## src/rtl/mux_pkg.sv

```systemverilog
// Shared definitions for the parallel-to-serial channel mux and its demux
// counterpart: channel tag encoding, default slot timing and FSM states.
package mux_pkg;

    localparam int CHIDX_WIDTH = 4;

    localparam logic [CHIDX_WIDTH-1:0] CHIDX_IDLE = 4'd0;
    localparam logic [CHIDX_WIDTH-1:0] CHIDX_I    = 4'd1;
    localparam logic [CHIDX_WIDTH-1:0] CHIDX_Q    = 4'd2;

    // Slot timing shared with the demux so both ends agree on framing.
    localparam int DEF_SLOT_CLK_NUM    = 4;
    localparam int DEF_VALID_HIGH_CLKS = 2;

    typedef enum logic [0:0] {
        ST_IDLE = 1'b0,
        ST_SLOT = 1'b1
    } mux_state_t;

    // Channel k is tagged k+1 on the serial link; 0 is reserved for idle.
    function automatic logic [CHIDX_WIDTH-1:0] ch_to_idx(input logic [CHIDX_WIDTH-1:0] ch);
        return ch + 4'd1;
    endfunction

endpackage

```

## src/rtl/mux_ps_chan_fifo.sv

```systemverilog
// Per-channel first-word-fall-through FIFO. dout always shows the oldest
// entry while not empty; rd pops it. A write to a full FIFO is accepted
// only when a pop happens on the same edge.
module mux_ps_chan_fifo #(
    parameter int DATA_WIDTH = 24,
    parameter int FIFO_AW    = 2
) (
    input  logic                  CLK,
    input  logic                  nRST,
    input  logic                  wr,
    input  logic                  rd,
    input  logic [DATA_WIDTH-1:0] din,
    output logic [DATA_WIDTH-1:0] dout,
    output logic [FIFO_AW:0]      count,
    output logic                  full,
    output logic                  empty
);

    localparam int DEPTH = 1 << FIFO_AW;

    logic [DATA_WIDTH-1:0] mem_r [DEPTH];
    logic [FIFO_AW-1:0]    wr_ptr_r;
    logic [FIFO_AW-1:0]    rd_ptr_r;
    logic [FIFO_AW:0]      count_r;
    logic                  do_rd_s;
    logic                  do_wr_s;

    assign empty   = (count_r == {(FIFO_AW+1){1'b0}});
    assign full    = (count_r == (FIFO_AW+1)'(DEPTH));
    assign count   = count_r;
    assign dout    = mem_r[rd_ptr_r];
    assign do_rd_s = rd & ~empty;
    assign do_wr_s = wr & (~full | do_rd_s);

    // Storage array; contents need no reset because count gates visibility.
    always_ff @(posedge CLK) begin
        if (do_wr_s) begin
            mem_r[wr_ptr_r] <= din;
        end
    end

    // Pointers and occupancy; a simultaneous push and pop leaves count unchanged.
    always_ff @(posedge CLK or negedge nRST) begin
        if (!nRST) begin
            wr_ptr_r <= {FIFO_AW{1'b0}};
            rd_ptr_r <= {FIFO_AW{1'b0}};
            count_r  <= {(FIFO_AW+1){1'b0}};
        end else begin
            if (do_wr_s) begin
                wr_ptr_r <= wr_ptr_r + {{(FIFO_AW-1){1'b0}}, 1'b1};
            end
            if (do_rd_s) begin
                rd_ptr_r <= rd_ptr_r + {{(FIFO_AW-1){1'b0}}, 1'b1};
            end
            case ({do_wr_s, do_rd_s})
                2'b10:   count_r <= count_r + {{FIFO_AW{1'b0}}, 1'b1};
                2'b01:   count_r <= count_r - {{FIFO_AW{1'b0}}, 1'b1};
                default: count_r <= count_r;
            endcase
        end
    end

endmodule

```

## src/rtl/module_mux_ps.sv

```systemverilog
// Parallel-to-serial channel multiplexer. Buffers per-channel sample strobes
// in small FIFOs and emits them round-robin as fixed-length slots carrying
// data, a valid pulse at the slot start and a channel tag (0 = idle).
module module_mux_ps
    import mux_pkg::*;
#(
    parameter int DATA_WIDTH      = 24,
    parameter int NUM_CH          = 2,
    parameter int FIFO_AW         = 2,
    parameter int SLOT_CLK_NUM    = DEF_SLOT_CLK_NUM,
    parameter int VALID_HIGH_CLKS = DEF_VALID_HIGH_CLKS
) (
    input  logic                         CLK,
    input  logic                         nRST,
    input  logic [NUM_CH*DATA_WIDTH-1:0] Data_In,
    input  logic [NUM_CH-1:0]            Data_In_Valid,
    input  logic                         Ovf_Clr,
    output logic [DATA_WIDTH-1:0]        Data_Out,
    output logic                         Data_Out_Valid,
    output logic [CHIDX_WIDTH-1:0]       Data_Out_ChIdx,
    output logic [NUM_CH-1:0]            Ovf
);

    localparam int CH_W  = CHIDX_WIDTH;
    localparam int CNT_W = $clog2(SLOT_CLK_NUM) + 1;

    mux_state_t            state_r;
    mux_state_t            state_nxt_s;
    logic [CNT_W-1:0]      cnt_r;
    logic [CNT_W-1:0]      cnt_nxt_s;
    logic [CH_W-1:0]       rr_r;
    logic [CH_W-1:0]       rr_nxt_s;
    logic [DATA_WIDTH-1:0] data_r;
    logic [DATA_WIDTH-1:0] data_nxt_s;
    logic                  valid_r;
    logic                  valid_nxt_s;
    logic [CH_W-1:0]       chidx_r;
    logic [CH_W-1:0]       chidx_nxt_s;
    logic [NUM_CH-1:0]     ovf_r;
    logic [NUM_CH-1:0]     ovf_nxt_s;

    logic [NUM_CH-1:0]     ne_s;
    logic [NUM_CH-1:0]     pop_s;
    logic [NUM_CH-1:0]     wr_s;
    logic [NUM_CH-1:0]     drop_s;
    logic [NUM_CH-1:0]     full_s;
    logic [NUM_CH-1:0]     empty_s;
    logic [DATA_WIDTH-1:0] fifo_dout_s [NUM_CH];
    logic [FIFO_AW:0]      fifo_cnt_s  [NUM_CH];

    logic                  any_ne_s;
    logic [CH_W-1:0]       win_s;
    logic [CH_W:0]         cand_s;
    logic [DATA_WIDTH-1:0] win_data_s;
    logic                  slot_end_s;
    logic                  start_s;

    // Per-channel FIFOs; a full FIFO still accepts a write when popped on the same edge.
    for (genvar g = 0; g < NUM_CH; g++) begin : g_ch
        assign ne_s[g]   = ~empty_s[g];
        assign wr_s[g]   = Data_In_Valid[g] & (~full_s[g] | pop_s[g]);
        assign drop_s[g] = Data_In_Valid[g] & full_s[g] & ~pop_s[g];

        mux_ps_chan_fifo #(
            .DATA_WIDTH (DATA_WIDTH),
            .FIFO_AW    (FIFO_AW)
        ) u_fifo (
            .CLK   (CLK),
            .nRST  (nRST),
            .wr    (wr_s[g]),
            .rd    (pop_s[g]),
            .din   (Data_In[g*DATA_WIDTH +: DATA_WIDTH]),
            .dout  (fifo_dout_s[g]),
            .count (fifo_cnt_s[g]),
            .full  (full_s[g]),
            .empty (empty_s[g])
        );
    end

    assign slot_end_s = (state_r == ST_SLOT) && (cnt_r == CNT_W'(SLOT_CLK_NUM - 1));
    assign start_s    = any_ne_s && ((state_r == ST_IDLE) || slot_end_s);
    assign ovf_nxt_s  = (ovf_r & ~{NUM_CH{Ovf_Clr}}) | drop_s;

    // Round-robin search: first non-empty channel at or after rr_r, wrapping.
    always_comb begin
        any_ne_s = 1'b0;
        win_s    = {CH_W{1'b0}};
        cand_s   = {(CH_W+1){1'b0}};
        for (int i = 0; i < NUM_CH; i++) begin
            cand_s = {1'b0, rr_r} + (CH_W+1)'(i);
            if (cand_s >= (CH_W+1)'(NUM_CH)) begin
                cand_s = cand_s - (CH_W+1)'(NUM_CH);
            end else begin
                cand_s = cand_s;
            end
            for (int j = 0; j < NUM_CH; j++) begin
                if (!any_ne_s && ne_s[j] && (cand_s == (CH_W+1)'(j))) begin
                    any_ne_s = 1'b1;
                    win_s    = CH_W'(j);
                end else begin
                    any_ne_s = any_ne_s;
                end
            end
        end
    end

    // Head-of-FIFO word of the arbitration winner.
    always_comb begin
        win_data_s = {DATA_WIDTH{1'b0}};
        for (int j = 0; j < NUM_CH; j++) begin
            if (win_s == CH_W'(j)) begin
                win_data_s = fifo_dout_s[j];
            end else begin
                win_data_s = win_data_s;
            end
        end
    end

    // FSM state register.
    always_ff @(posedge CLK or negedge nRST) begin
        if (!nRST) begin
            state_r <= ST_IDLE;
        end else begin
            state_r <= state_nxt_s;
        end
    end

    // FSM next state: leave IDLE on any pending word, leave SLOT only at its end with nothing pending.
    always_comb begin
        case (state_r)
            ST_IDLE: begin
                if (any_ne_s) begin
                    state_nxt_s = ST_SLOT;
                end else begin
                    state_nxt_s = ST_IDLE;
                end
            end
            ST_SLOT: begin
                if (slot_end_s && !any_ne_s) begin
                    state_nxt_s = ST_IDLE;
                end else begin
                    state_nxt_s = ST_SLOT;
                end
            end
            default: state_nxt_s = ST_IDLE;
        endcase
    end

    // FSM outputs: pop and load at slot start, count through the slot, drop to idle tag otherwise.
    always_comb begin
        pop_s       = {NUM_CH{1'b0}};
        cnt_nxt_s   = {CNT_W{1'b0}};
        data_nxt_s  = data_r;
        valid_nxt_s = 1'b0;
        chidx_nxt_s = CHIDX_IDLE;
        rr_nxt_s    = rr_r;
        if (start_s) begin
            // Defensive: never pop a FIFO whose occupancy reads zero.
            for (int j = 0; j < NUM_CH; j++) begin
                pop_s[j] = (win_s == CH_W'(j)) && (fifo_cnt_s[j] != {(FIFO_AW+1){1'b0}});
            end
            data_nxt_s  = win_data_s;
            chidx_nxt_s = ch_to_idx(win_s);
            valid_nxt_s = 1'b1;
            cnt_nxt_s   = {CNT_W{1'b0}};
            if (win_s == CH_W'(NUM_CH - 1)) begin
                rr_nxt_s = {CH_W{1'b0}};
            end else begin
                rr_nxt_s = win_s + {{(CH_W-1){1'b0}}, 1'b1};
            end
        end else if ((state_r == ST_SLOT) && !slot_end_s) begin
            cnt_nxt_s   = cnt_r + {{(CNT_W-1){1'b0}}, 1'b1};
            valid_nxt_s = ((cnt_r + {{(CNT_W-1){1'b0}}, 1'b1}) < CNT_W'(VALID_HIGH_CLKS));
            chidx_nxt_s = chidx_r;
        end else begin
            cnt_nxt_s   = {CNT_W{1'b0}};
            valid_nxt_s = 1'b0;
            chidx_nxt_s = CHIDX_IDLE;
        end
    end

    // Registered datapath and outputs; async reset clears everything mid-slot.
    always_ff @(posedge CLK or negedge nRST) begin
        if (!nRST) begin
            cnt_r   <= {CNT_W{1'b0}};
            rr_r    <= {CH_W{1'b0}};
            data_r  <= {DATA_WIDTH{1'b0}};
            valid_r <= 1'b0;
            chidx_r <= CHIDX_IDLE;
            ovf_r   <= {NUM_CH{1'b0}};
        end else begin
            cnt_r   <= cnt_nxt_s;
            rr_r    <= rr_nxt_s;
            data_r  <= data_nxt_s;
            valid_r <= valid_nxt_s;
            chidx_r <= chidx_nxt_s;
            ovf_r   <= ovf_nxt_s;
        end
    end

    assign Data_Out       = data_r;
    assign Data_Out_Valid = valid_r;
    assign Data_Out_ChIdx = chidx_r;
    assign Ovf            = ovf_r;

endmodule
```

## config.mk

```make
export PLATFORM = ihp-sg13g2
export DESIGN_NAME = module_mux_ps
export DESIGN_NICKNAME = d
export VERILOG_FILES = /design/src/rtl/mux_pkg.sv /design/src/rtl/mux_ps_chan_fifo.sv /design/src/rtl/module_mux_ps.sv
export SDC_FILE = /design/constraint.sdc
export NUM_CORES = 1
export LEC_CHECK = 0
export BUFFER_PORTS_ARGS = -buffer_cell sg13g2_buf_1
export CORE_MARGIN = 25
export CORE_UTILIZATION = 50
export DETAILED_ROUTE_END_ITERATION = 7
export PLACE_DENSITY = 0.71
export SLEW_MARGIN = 30
export SYNTH_ARGS = -nofsm -noshare
export SYNTH_HDL_FRONTEND = slang
export SYNTH_SLANG_ARGS = --single-unit
```

## constraint.sdc

```tcl
create_clock -name CLK -period 4.5 [get_ports CLK]
set_clock_uncertainty 0.2 [all_clocks]
set_input_delay 0 -clock CLK [delete_from_list [all_inputs] [get_ports CLK]]
set_output_delay 0 -clock CLK [all_outputs]
set_load 0.005 [all_outputs]
```

==> out/qor.log, run 1 <==
[placed_design] input/output buffers 81
[logic_synthesis] Yosys top cell area share 0.5808
[die] Chip Height 251.2 um
[logic_synthesis] Synth Warn # 1
[route] length of routed Metal4 wiring 198 um
[global_route] GRT Max-Usage Layer Metal2
[timing] pins over their fanout limit 0
[setup_path] r2r worst-path depth 7
[min_path] type of the tightest min-delay check in -> reg
[global_route] initial antenna violation count 0
[setup_path] crit path capture type flip-flop
[setup_path] startpoint-to-endpoint class of the critical path reg -> reg
[global_route] Metal2 Track Usage GR 0.1568
[die] placeable core region 39440 um2
[setup_path] cells traversed along the worst timing path nand3b_1, a22oi_1, o21ai_1, buf_1, buf_1, buf_1, mux2_1
[die] number of core rows 52
[timing] upper clock frequency limit 443.4 MHz
[placed_design] routability-driven placement congestion ratio 0.4704
[final_layout] share of cells above drive strength 1 0.05431
[logic_synthesis] number of instances in the synthesized netlist 705
[route] total via count in the routed design 6111
[global_route] Global Route Usage Sum 0.06813
[clock_network] maximum count of clock buffers along a single path 3
[setup_path] top cell family by delay on the critical path buffers and inverters
[route] ANT nets after route 0
[route] average wire length per cell after detail routing 29.97 um
[setup_path] largest stage delay on the critical path 0.40 ns
[final_layout] area of the multi-input gates 7336 um2
[clock_network] clk root buf sg13g2_buf_8
[final_layout] antenna fix cells 0
[min_path] Worst Hold Depth 4
[route] vias per std cell 5.722
[final_layout] area taken by flip-flops and latches 11760 um2
[timing] unrepaired setup endpoints after global routing no
[logic_synthesis] post-synthesis instance area 20250 um2
[power_and_ir_drop] areal power density over the cells 374.6 nW/um2
[route] detailed-routed wire length on Metal3 15560 um
[final_layout] non-filler cells, final 1068
[final_layout] area growth from synthesis to layout 18.89%
[setup_path] cell repeated most along the worst path sg13g2_buf_1
[timing] min Tclk post-route 2.255 ns
[clock_network] number of H-tree levels 3
[final_layout] post-layout net count 1121
[die] Die X-Extent 251.2 um
[run_status] status complete, no violations
[clock_network] TritonCTS clock tree built
[clock_network] TritonCTS buffer count 39
[clock_network] clock transition at the registers of the reported paths 0.02 ns
[global_route] Metal3 track demand over resource 0.1191
[power_and_ir_drop] worst ir drop on vdd 3.141 mV
[timing] setup_tns 0 ns
[global_route] aggregate global routing overflow 0
[clock_network] number of setup buffers added after CTS 0
[setup_path] kind of start point of the critical path flip-flop
[logic_synthesis] portion of the post-synthesis area used by sequential elements 0.5808
[timing] final setup vio count 0
[route] drt pass-1 iters 4
[global_route] wire length of the first global-routing pass 49420 um
[clock_network] latest clock arrival within the worst-skew pair 0.29 ns
[final_layout] Layout fillers 1830
[die] total number of tap cells 0
[global_route] pin count of the biggest net entering global routing 9
[logic_synthesis] largest cells by area after synthesis sg13g2_dfrbpq_1 (58%), sg13g2_mux2_1 (20%), sg13g2_mux4_1 (9.0%)
[power_and_ir_drop] leakage power of the design 1154 nW
[global_route] vias in the first global route 6850
[die] die area 63110 um2
[logic_synthesis] count of different cell masters after synthesis 35
[setup_path] CP Depth 7
[route] total routed wire length on the Metal2 layer 16260 um
[setup_path] data required time at the worst endpoint 4.47 ns
[die] Initial Utilization 0.5133
[setup_path] CP arrival 2.23 ns
[placed_design] placed cell count 974
[route] final wirelength 32010 um
[route] Starting DRT DRC Count 293
[timing] post-route fraction of the period consumed by the critical path 0.5012
[run] Max Cap Viol 0
[die] number of top-level pins 84
[setup_path] Crit Path Max Fanout 8
[logic_synthesis] cell type contributing the most total cell area after synthesis sg13g2_dfrbpq_1
[logic_synthesis] synthesized area per cell 28.72 um2
[global_route] Metal4 track demand over resource in global routing 0
[timing] Hold Violations, Final 0
[route] number of design rule violations left after detail routing 0
[setup_path] critical path's slowest cell sg13g2_o21ai_1
[setup_path] Buf/Inv on CP 3
[placed_design] DP HPWL 24600 um
[timing] number of max-slew violations in the final report 0
[clock_network] CTS Sinks 240
[timing] Max-slew headroom 0.7368
[timing] slew at the pin closest to its max-slew limit 0.6600 ns
[logic_synthesis] number of synthesized register bits 240
## tightest hold or removal path, stage by stage
cell	delay, ns
sg13g2_dlygate4sd3_1	0.35
sg13g2_buf_1	0.07
sg13g2_nand2b_1	0.07
sg13g2_o21ai_1	0.04
## metal layers
metal	vias up	share of wire
Metal4	0	0.0062
Metal3	44	0.49
Metal5	-	0
Metal2	2708	0.51
Metal1	3359	-
## final timing paths
kind | startpoint | to | slack (ns)
worst max register to register | cnt_r[2]$_DFF_PN0_ | g_ch[1].u_fifo.mem_r[0][0]$_DFFE_PP_ | 2.24
worst min-delay path | Ovf_Clr | Ovf[0]$_DFF_PN0_ | 0.09
worst min register to register | Ovf[0]$_DFF_PN0_ | Ovf[0]$_DFF_PN0_ | 0.09
max in group asynchronous | nRST | Data_Out_ChIdx[0]$_DFFE_PN0P_ | 2.87
min in group asynchronous | nRST | Data_Out[4]$_DFFE_PN0P_ | 0.16
worst max-delay path | cnt_r[2]$_DFF_PN0_ | g_ch[1].u_fifo.mem_r[0][0]$_DFFE_PP_ | 2.24
## synth_stat cells, drive strengths merged
master and count:
a21o 5, mux2 242, or4 2, nor2b 3
mux4 48, nand2b 4, xor2 2, nand3 3
and4 1, a22oi 5, tielo 1, buf 61
a21oi 8, nor3 4, xnor2 9, inv 7
nand2 10, nand3b 1, or2 3, nor2 7
o21ai 20, and2 5, or3 3, a221oi 4
and3 6, dfrbpq 240, tiehi 1
## through the flow
stage                 util  worst slack (ns)  hold slack, ns  area, um2  total power [W]
floorplan                -             3.058         -0.1030      21640         0.006819
global placement    0.5462             2.294         0.01555      21540         0.007205
detailed placement  0.5462             2.222         0.01531      21540         0.007249
CTS                 0.6103             2.221         0.07727      24070         0.009083
global route        0.6103             2.075         0.07641      24070         0.009421
finish              0.6103             2.245         0.08962      24070         0.009017
## layout make-up
type,count,area share
Sequential cell,240,0.4885
Multi-Input combinational cell,395,0.3048
Timing Repair Buffer,191,0.07757
Clock buffer,41,0.06912
Tie cell,194,0.05850
Inverter,7,0.001583
## state kept, by name, summed over array words and instances (netlist names)
signal,count
g_ch.u_fifo.rd_ptr_r,4
cnt_r,3
Data_Out_ChIdx,2
Ovf,2
g_ch.u_fifo.wr_ptr_r,4
g_ch.u_fifo.mem_r,192
Data_Out,24
Data_Out_Valid,1
g_ch.u_fifo.count,6
rr_r,1
state_r,1
## where the power goes
group	internal [W]	total [W]	switching, W
clock	0.00118	0.00178	0.000606
sequential	0.00437	0.00479	0.000421
combinational	0.00157	0.00244	0.000874
## what timing repair did
item | in CTS | in global routing
setup endpoints to repair | 0 | 0
resized for setup | 0 | 0
endpoints found under the hold margin | 206 | 0
hold buffers | 53 | 0
## logic make-up (layout without fill, tap and decap cells)
group,after synthesis,in the layout,synth area share
muxes,290,290,0.3085
DFF,240,240,0.5808
buffers and inverters,68,239,0.05619
and+or+nand+nor,52,52,0.02474
AOI/OAI and AO/OA,42,42,0.02123
xor gates and xnor gates,11,11,0.007887
other,2,194,0.0007170
## placed cells by master, fill, tap and decap left out
cell,count
sg13g2_a22oi_1,5
sg13g2_o21ai_1,20
sg13g2_a221oi_1,4
sg13g2_buf_16,32
sg13g2_a21o_1,5
sg13g2_or2_1,2
sg13g2_nand2_2,1
sg13g2_buf_8,9
sg13g2_nand2_1,9
sg13g2_tielo,2
sg13g2_nand3b_1,1
sg13g2_mux2_1,228
sg13g2_or4_1,1
sg13g2_dlygate4sd3_1,53
sg13g2_inv_1,7
sg13g2_buf_1,138
sg13g2_nand3_1,3
sg13g2_or3_1,3
sg13g2_tiehi,192
sg13g2_nor2b_1,3
sg13g2_a21oi_1,8
sg13g2_mux4_1,48
sg13g2_nor2_1,7
sg13g2_or2_2,1
sg13g2_and2_1,5
sg13g2_xnor2_1,9
sg13g2_dfrbpq_1,240
sg13g2_and4_1,1
sg13g2_nand2b_1,4
sg13g2_and3_1,6
sg13g2_or4_2,1
sg13g2_mux2_2,14
sg13g2_nor3_1,4
sg13g2_xor2_1,2
Power figures use the tool's default switching activity.
==> run 2: changes to the inputs <==
--- a/config.mk
+++ b/config.mk
@@ -5,11 +5,12 @@
 export SDC_FILE = /design/constraint.sdc
 export NUM_CORES = 1
 export LEC_CHECK = 0
+export ABC_AREA = 1
 export BUFFER_PORTS_ARGS = -buffer_cell sg13g2_buf_1
 export CORE_MARGIN = 25
 export CORE_UTILIZATION = 50
 export DETAILED_ROUTE_END_ITERATION = 7
-export PLACE_DENSITY = 0.71
+export PLACE_DENSITY = 0.73
 export SLEW_MARGIN = 30
 export SYNTH_ARGS = -nofsm -noshare
 export SYNTH_HDL_FRONTEND = slang
==> constraint.sdc (replaced) <==
create_clock -name CLK -period 2 [get_ports CLK]
set_clock_uncertainty 0.2 [all_clocks]
set_input_delay 0 -clock CLK [delete_from_list [all_inputs] [get_ports CLK]]
set_output_delay 0 -clock CLK [all_outputs]
set_load 0.005 [all_outputs]
==> out/qor.log, run 2 <==
[run_status] status complete, no violations
[timing] final setup vio count 0 [unchanged]
[final_layout] antenna fix cells 0 [unchanged]
[final_layout] Biggest register g_ch.u_fifo.mem_r
[route] total via count in the routed design 9062 [+48%]
[global_route] vias in the first global route 9366 [+37%]
[placed_design] routability-driven placement congestion ratio 0.4828 [+2.6%]
[final_layout] post-layout net count 1703 [+52%]
[clock_network] maximum count of clock buffers along a single path 3 [unchanged]
[min_path] Hold Crit Start g_ch[1].u_fifo.mem_r[0][5]$_DFFE_PP_
[logic_synthesis] commonest register cell after synthesis sg13g2_dfrbpq_1
[route] Starting DRT DRC Count 463 [+58%]
[timing] Max-slew headroom 0.8923 [+0.1555]
[clock_network] TritonCTS buffer count 39 [unchanged]
[power_and_ir_drop] worst ir drop on vdd 24.07 mV [+670%]
[setup_path] data required time at the worst endpoint 1.95 ns [-2.52 ns]
[route] number of design rule violations left after detail routing 0 [unchanged]
[logic_synthesis] synthesized area per cell 16.61 um2 [-42%]
[global_route] wire length of the first global-routing pass 59570 um [+21%]
[global_route] aggregate global routing overflow 0 [unchanged]
[placed_design] input/output buffers 81 [unchanged]
[power_and_ir_drop] leakage power of the design 1122 nW [-2.7%]
[die] Die X-Extent 252.7 um [+0.59%]
[die] Initial Utilization 0.5075 [-0.005880]
[setup_path] CP arrival 1.61 ns [-0.62 ns]
[timing] final worst-path setup slack 0.3413 ns [-1.903 ns]
[global_route] Global Route Usage Sum 0.07578 [+0.007651]
[logic_synthesis] Yosys top cell area share 0.5723 [-0.008462]
[timing] post-route fraction of the period consumed by the critical path 0.8294 [+0.3282]
[route] drt pass-1 iters 5 [+1]
[final_layout] non-filler cells, final 1650 [+54%]
[global_route] Metal4 track demand over resource in global routing 0 [unchanged]
[logic_synthesis] portion of the post-synthesis area used by sequential elements 0.5723 [-0.008462]
[timing] unrepaired setup endpoints after global routing no
[timing] pins over their fanout limit 0 [unchanged]
[route] ANT nets after route 0 [unchanged]
[logic_synthesis] number of synthesized register bits 240 [unchanged]
[setup_path] FF-to-FF Start g_ch[0].u_fifo.count[0]$_DFFE_PN0P_
[logic_synthesis] post-synthesis instance area 20540 um2 [+1.5%]
[clock_network] CTS Sinks 240 [unchanged]
[route] average wire length per cell after detail routing 22.46 um [-25%]
[setup_path] startpoint-to-endpoint class of the critical path reg -> reg
[global_route] Metal3 track demand over resource 0.1162 [-0.002973]
[final_layout] share of cells above drive strength 1 0.04182 [-0.01249]
[global_route] Metal2 Track Usage GR 0.1950 [+0.03814]
[placed_design] placed cell count 1556 [+60%]
[setup_path] largest stage delay on the critical path 0.21 ns [-0.19 ns]
[setup_path] Buf/Inv on CP 3 [unchanged]
[clock_network] latest clock arrival within the worst-skew pair 0.29 ns [about the same]
[logic_synthesis] number of instances in the synthesized netlist 1237 [+75%]
[clock_network] TritonCTS clock tree built
[logic_synthesis] count of different cell masters after synthesis 28 [-20%]
[clock_network] clk root buf sg13g2_buf_8
[global_route] pin count of the biggest net entering global routing 9 [unchanged]
[run] Max Cap Viol 0 [unchanged]
[setup_path] crit path capture type flip-flop
[route] final wirelength 37050 um [+16%]
[setup_path] Crit Path Max Fanout 8 [unchanged]
[placed_design] DP HPWL 28270 um [+15%]
[setup_path] top cell family by delay on the critical path simple AND/OR/NAND/NOR gates
[die] die area 63860 um2 [+1.2%]
[timing] min Tclk post-route 1.659 ns [-0.5967 ns]
[setup_path] R2R setup slack 0.34 ns [-1.90 ns]
[timing] upper clock frequency limit 602.9 MHz [+36%]
[timing] number of max-slew violations in the final report 0 [unchanged]
[clock_network] Resized Gates After CTS 0 [unchanged]
[setup_path] CP Depth 11 [+4]
[placed_design] cell area after placement 22500 um2 [+4.5%]
[timing] setup_tns 0 ns [unchanged]
[final_layout] area of the multi-input gates 6891 um2 [-6.1%]
[final_layout] commonest non-fill, non-tap cells in the layout sg13g2_o21ai_1 (288), sg13g2_dfrbpq_1 (240), sg13g2_nand2_1 (237)
[die] number of core rows 53 [+1.9%]
[route] vias per std cell 5.492 [-4.0%]
[logic_synthesis] largest cells by area after synthesis sg13g2_dfrbpq_1 (57%), sg13g2_o21ai_1 (13%), sg13g2_nand2_1 (8.4%)
[final_layout] most frequent standard cell in the layout excluding fill and tap cells sg13g2_o21ai_1
[min_path] type of the tightest min-delay check reg -> reg
[logic_synthesis] cell type contributing the most total cell area after synthesis sg13g2_dfrbpq_1
[final_layout] area taken by flip-flops and latches 11760 um2 [unchanged]
[final_layout] Layout fillers 2059 [+13%]
[clock_network] clock transition at the registers of the reported paths 0.02 ns [about the same]
[setup_path] kind of start point of the critical path flip-flop
[final_layout] final design instance area without fill 25030 um2 [+4.0%]
[final_layout] area growth from synthesis to layout 21.82%
[logic_synthesis] Synth Warn # 1 [unchanged]
[placed_design] post-placement worst setup slack 0.1764 ns [-2.045 ns]
[power_and_ir_drop] areal power density over the cells 786.5 nW/um2 [+110%]
[die] number of top-level pins 84 [unchanged]
[timing] Hold Violations, Final 0 [unchanged]
[die] placeable core region 40480 um2 [+2.7%]
[setup_path] startpoint of the most critical setup path g_ch[0].u_fifo.count[0]$_DFFE_PN0P_
[logic_synthesis] most frequent cell after synthesis sg13g2_o21ai_1
[timing] slew at the pin closest to its max-slew limit 0.2701 ns [-0.3899 ns]
[global_route] initial antenna violation count 0 [unchanged]
[setup_path] r2r worst-path depth 11 [+4]
[min_path] Worst Hold Depth 2 [-2]
[clock_network] number of H-tree levels 3 [unchanged]
[die] total number of tap cells 0 [unchanged]
[global_route] GRT Max-Usage Layer Metal2
[logic_synthesis] leading cell types by count after synthesis sg13g2_o21ai_1 (288), sg13g2_dfrbpq_1 (240), sg13g2_nand2_1 (237)
[final_layout] flip-flop count of the largest register after layout 192 [unchanged]
[setup_path] cells traversed along the worst timing path nor2_2, nand2_2, inv_1, a21oi_1, nand2_2, nand2b_2, nand3_1, buf_1, buf_1, nand2_1, o21ai_1
[die] Chip Height 252.7 um [+0.59%]
[setup_path] critical path's slowest cell sg13g2_buf_1
==> run 2: cell count changes after synthesis, sizes merged, moves of 48 or more <==
| cell | previous run | this run |
|---|---|---|
| nand2 | 10 | 243 |
| mux4 | 48 | 0 |
| mux2 | 242 | 25 |
| inv | 7 | 142 |
| o21ai | 20 | 288 |
| a21oi | 8 | 93 |
==> run 2: worst register-to-register path: cells and delay by family, from the launching register on <==
family	cells	stage delay (ns)
compound gates	2	0.11
buf+inv	3	0.48
flops	1	0.20
simple gates	6	0.54
==> run 2: layout make-up <==
class                   count  share of cell area
inverters                 142             0.03096
multi-input cells         762              0.2753
tie cells                 194             0.05626
clock buffers              41             0.06648
flip-flops and latches    240              0.4698
repair buffers            271              0.1012
==> run 2: what timing repair did <==
action | 4_1_cts | 5_1_grt
hold endpoints to repair | 211 | 0
endpoints found under the setup margin | 0 | 2
setup buffers | 0 | 1
hold buffers | 52 | 0
==> run 2: cells by family after synthesis <==
| family | Yosys count | synth area share |
|---|---|---|
| compound gates | 414 | 0.1884 |
| xor+xnor | 10 | 0.007065 |
| buf+inv | 233 | 0.09158 |
| flops | 240 | 0.5723 |
| mux | 25 | 0.02208 |
| other cells | 2 | 0.0007065 |
| simple gates | 313 | 0.1179 |
==> run 2: report_power, final <==
part | switching (W) | internal [W]
Combinational | 0.00320 | 0.00208
Sequential | 0.000766 | 0.00960
Clock | 0.00138 | 0.00265
Total | 0.00535 | 0.0143
==> run 2: through the flow <==
| stage | total power, W | utilization | hold slack (ns) |
|---|---|---|---|
| after global placement | 0.01540 | 0.5558 | 0.02776 |
| after floorplan | 0.01408 | - | -0.1030 |
| final | 0.01969 | 0.6182 | 0.08462 |
| after detailed placement | 0.01562 | 0.5558 | 0.02926 |
| after global routing | 0.02078 | 0.6182 | 0.09836 |
| after CTS | 0.01977 | 0.6178 | 0.08924 |
==> run 2: worst paths after layout <==
check	endpoint
worst min register to register	g_ch[1].u_fifo.mem_r[0][5]$_DFFE_PP_
max in group asynchronous	Data_Out[20]$_DFFE_PN0P_
worst max-delay path	g_ch[0].u_fifo.mem_r[0][20]$_DFFE_PP_
worst max register to register	g_ch[0].u_fifo.mem_r[0][20]$_DFFE_PP_
worst min-delay path	g_ch[1].u_fifo.mem_r[0][5]$_DFFE_PP_
min in group asynchronous	Data_Out_ChIdx[0]$_DFFE_PN0P_
==> run 2: per-layer routing <==
metal / vias to the layer above / wire length, um
Metal1: 4875 / -
Metal2: 4055 / 20660
Metal3: 130 / 15730
Metal4: 2 / 662
Metal5: - / 0
==> run 3: changes to the inputs <==
--- a/config.mk
+++ b/config.mk
@@ -10,7 +10,7 @@
 export CORE_MARGIN = 25
 export CORE_UTILIZATION = 50
 export DETAILED_ROUTE_END_ITERATION = 7
-export PLACE_DENSITY = 0.73
+export PLACE_DENSITY = 0.7
 export SLEW_MARGIN = 30
 export SYNTH_ARGS = -nofsm -noshare
 export SYNTH_HDL_FRONTEND = slang
==> constraint.sdc (replaced) <==
create_clock -name CLK -period 1.62 [get_ports CLK]
set_clock_uncertainty 0.2 [all_clocks]
set_input_delay 0 -clock CLK [delete_from_list [all_inputs] [get_ports CLK]]
set_output_delay 0 -clock CLK [all_outputs]
set_load 0.005 [all_outputs]
==> out/qor.log, run 3 (synthesized netlist as in run 2, its figures left out) <==
[power_and_ir_drop] sw power 0.006711 W [+25%]
[route] highest layer used for signal routing Metal4
[timing] number of max-slew violations in the final report 0 [unchanged]
[die] placeable core region 40480 um2 [unchanged]
[timing] slew at the pin closest to its max-slew limit 0.2897 ns [+0.01961 ns]
[final_layout] core utilization of the finished layout 0.6279 [+0.009725]
[route] ANT nets after route 0 [unchanged]
[global_route] pin count of the biggest net entering global routing 9 [unchanged]
[clock_network] TritonCTS clock tree built
[timing] upper clock frequency limit 639.9 MHz [+6.1%]
[setup_path] r2r worst-path depth 9 [-2]
[final_layout] flip-flop count of the largest register after layout 192 [unchanged]
[global_route] wire length of the first global-routing pass 59800 um [+0.38%]
[timing] final setup vio count 0 [unchanged]
[power_and_ir_drop] Int Pwr 0.01803 W [+26%]
[global_route] vias in the first global route 9340 [-0.28%]
[global_route] initial antenna violation count 0 [unchanged]
[setup_path] CP arrival 1.53 ns [-0.08 ns]
[timing] Hold Violations, Final 0 [unchanged]
[setup_path] R2R setup slack 0.06 ns [-0.28 ns]
[power_and_ir_drop] worst ir drop on vdd 18.72 mV [-22%]
[timing] Max-slew headroom 0.8845 [-0.007822]
[clock_network] clock transition at the registers of the reported paths 0.02 ns [about the same]
[final_layout] most frequent standard cell in the layout excluding fill and tap cells sg13g2_o21ai_1
[setup_path] kind of start point of the critical path flip-flop
[min_path] type of the tightest min-delay check in -> async
[setup_path] capture point of the worst path Ovf[1]$_DFF_PN0_
[global_route] aggregate global routing overflow 0 [unchanged]
[timing] min Tclk post-route 1.563 ns [-0.09603 ns]
[route] drt pass-1 iters 4 [-1]
[die] total number of tap cells 0 [unchanged]
[final_layout] share of cells above drive strength 1 0.06452 [+0.02270]
[clock_network] latest clock arrival within the worst-skew pair 0.29 ns [about the same]
[die] Initial Utilization 0.5075 [unchanged]
[final_layout] commonest non-fill, non-tap cells in the layout sg13g2_o21ai_1 (288), sg13g2_dfrbpq_1 (239), sg13g2_nand2_1 (237)
[setup_path] crit path capture type flip-flop
[die] die area 63860 um2 [unchanged]
[setup_path] data required time at the worst endpoint 1.59 ns [-0.36 ns]
[setup_path] startpoint of the most critical setup path g_ch[0].u_fifo.count[1]$_DFFE_PN0P_
[die] Die X-Extent 252.7 um [unchanged]
[run_status] status complete, no violations
[route] vias per std cell 5.399 [-1.7%]
[timing] setup_tns 0 ns [unchanged]
[power_and_ir_drop] leakage power of the design 1100 nW [-2.0%]
[clock_network] maximum count of clock buffers along a single path 3 [unchanged]
[die] number of core rows 53 [unchanged]
[route] final wirelength 37720 um [+1.8%]
[route] detailed-routed wire length on Metal3 16760 um [+6.6%]
[die] Chip Height 252.7 um [unchanged]
[setup_path] Crit Path Max Fanout 6 [-2]
[power_and_ir_drop] combinational power share 0.280 [+0.011]
[final_layout] antenna fix cells 0 [unchanged]
[timing] post-route fraction of the period consumed by the critical path 0.9646 [+0.1353]
[power_and_ir_drop] switching part of the total 0.2713 [-0.0004128]
[power_and_ir_drop] clock network power share 0.202 [-0.003]
[route] Starting DRT DRC Count 432 [-6.7%]
[clock_network] CTS Sinks 240 [unchanged]
[final_layout] Biggest register g_ch.u_fifo.mem_r
[final_layout] Layout fillers 2075 [+0.78%]
[die] number of top-level pins 84 [unchanged]
[final_layout] post-layout net count 1727 [+1.4%]
[setup_path] critical register-to-register path endpoint Ovf[1]$_DFF_PN0_
[clock_network] clk root buf sg13g2_buf_8
[route] total via count in the routed design 9038 [-0.26%]
[clock_network] TritonCTS buffer count 39 [unchanged]
[clock_network] number of H-tree levels 3 [unchanged]
[route] total routed wire length on the Metal2 layer 20360 um [-1.5%]
[route] length of routed Metal4 wiring 597 um [-9.8%]
[setup_path] startpoint-to-endpoint class of the critical path reg -> reg
[power_and_ir_drop] areal power density over the cells 973.2 nW/um2 [+24%]
[setup_path] FF-to-FF Start g_ch[0].u_fifo.count[1]$_DFFE_PN0P_
[run] Max Cap Viol 0 [unchanged]
[power_and_ir_drop] Seq pwr share 0.518 [-0.009]
[timing] pins over their fanout limit 0 [unchanged]
[placed_design] routability-driven placement congestion ratio 0.5072 [+5.1%]
[route] number of design rule violations left after detail routing 0 [unchanged]
[final_layout] area growth from synthesis to layout 23.74%
[global_route] Global Route Usage Sum 0.07704 [+0.001253]
[placed_design] DP HPWL 28650 um [+1.4%]
[placed_design] input/output buffers 81 [unchanged]
[route] average wire length per cell after detail routing 22.53 um [+0.34%]
==> run 3: cell count changes in the layout (fill, tap and decap cells not counted), sizes merged <==
cell / before / now
dlygate4sd3: 52 / 53
buf: 260 / 283
==> run 3: cell type report <==
type	instances	area (um2)	area share
inverter	142	778.4	0.03062
multi-input combinational	762	6891	0.2711
sequential	240	11760	0.4626
timing repair buffer	295	2921	0.1149
tie	194	1408	0.05538
clock buffer	41	1664	0.06545
==> run 3: worst min-delay path by stage <==
stage | cells after the start | to | slack (ns)
after global routing | 2 | Ovf[0]$_DFF_PN0_ | 0.04
after detailed placement | 1 | Ovf[0]$_DFF_PN0_ | -0.02
after floorplan | 0 | Data_Out[0]$_DFFE_PN0P_ | -0.10
final | 2 | Ovf[0]$_DFF_PN0_ | 0.06
after CTS | 2 | Ovf[0]$_DFF_PN0_ | 0.05
after global placement | 1 | Ovf[0]$_DFF_PN0_ | -0.02
==> run 3: worst max-delay path, cell delays in order (launching register included) <==
cell	delay, ns
sg13g2_dfrbpq_1	0.19
sg13g2_nor2_2	0.09
sg13g2_nand2_2	0.07
sg13g2_nand2_2	0.04
sg13g2_nand3_1	0.14
sg13g2_nand2b_2	0.10
sg13g2_buf_1	0.09
sg13g2_buf_1	0.07
sg13g2_o21ai_1	0.06
sg13g2_dlygate4sd3_1	0.38
==> run 3: through the flow <==
stage	hold slack (ns)	setup WS (ns)	power, W	area (um2)	instances
after global routing	0.04426	-0.01878	0.02614	25420	1674
after global placement	-0.02333	0.1011	0.01934	22720	1563
after CTS	0.04847	0.02963	0.02471	25260	1659
after detailed placement	-0.02308	-0.07754	0.01958	22720	1564
final	0.05706	0.05729	0.02474	25420	1674
after floorplan	-0.1030	0.2706	0.01739	21940	1429
==> run 3: power groups by stage <==
stage	registers, W	logic, W	clock network [W]
after floorplan	0.0125	0.00484	0
after global placement	0.0128	0.00652	0
after detailed placement	0.0129	0.00671	0
after CTS	0.0128	0.00685	0.00504
after global routing	0.0130	0.00786	0.00525
final	0.0128	0.00694	0.00499
==> run 3: routing by layer <==
layer,vias up,global-route usage
Metal3,88,0.1247
Metal4,0,0.001396
Metal1,4932,-
Metal2,4018,0.1885
Metal5,-,0
==> run 3: what timing repair did <==
item                       4_1_cts  5_1_grt
resized for setup                1       22
setup endpoints to repair        5      124
hold endpoints to repair       206        0
setup buffers                    1       15
hold buffers                    53        0
pin swaps                        0        3
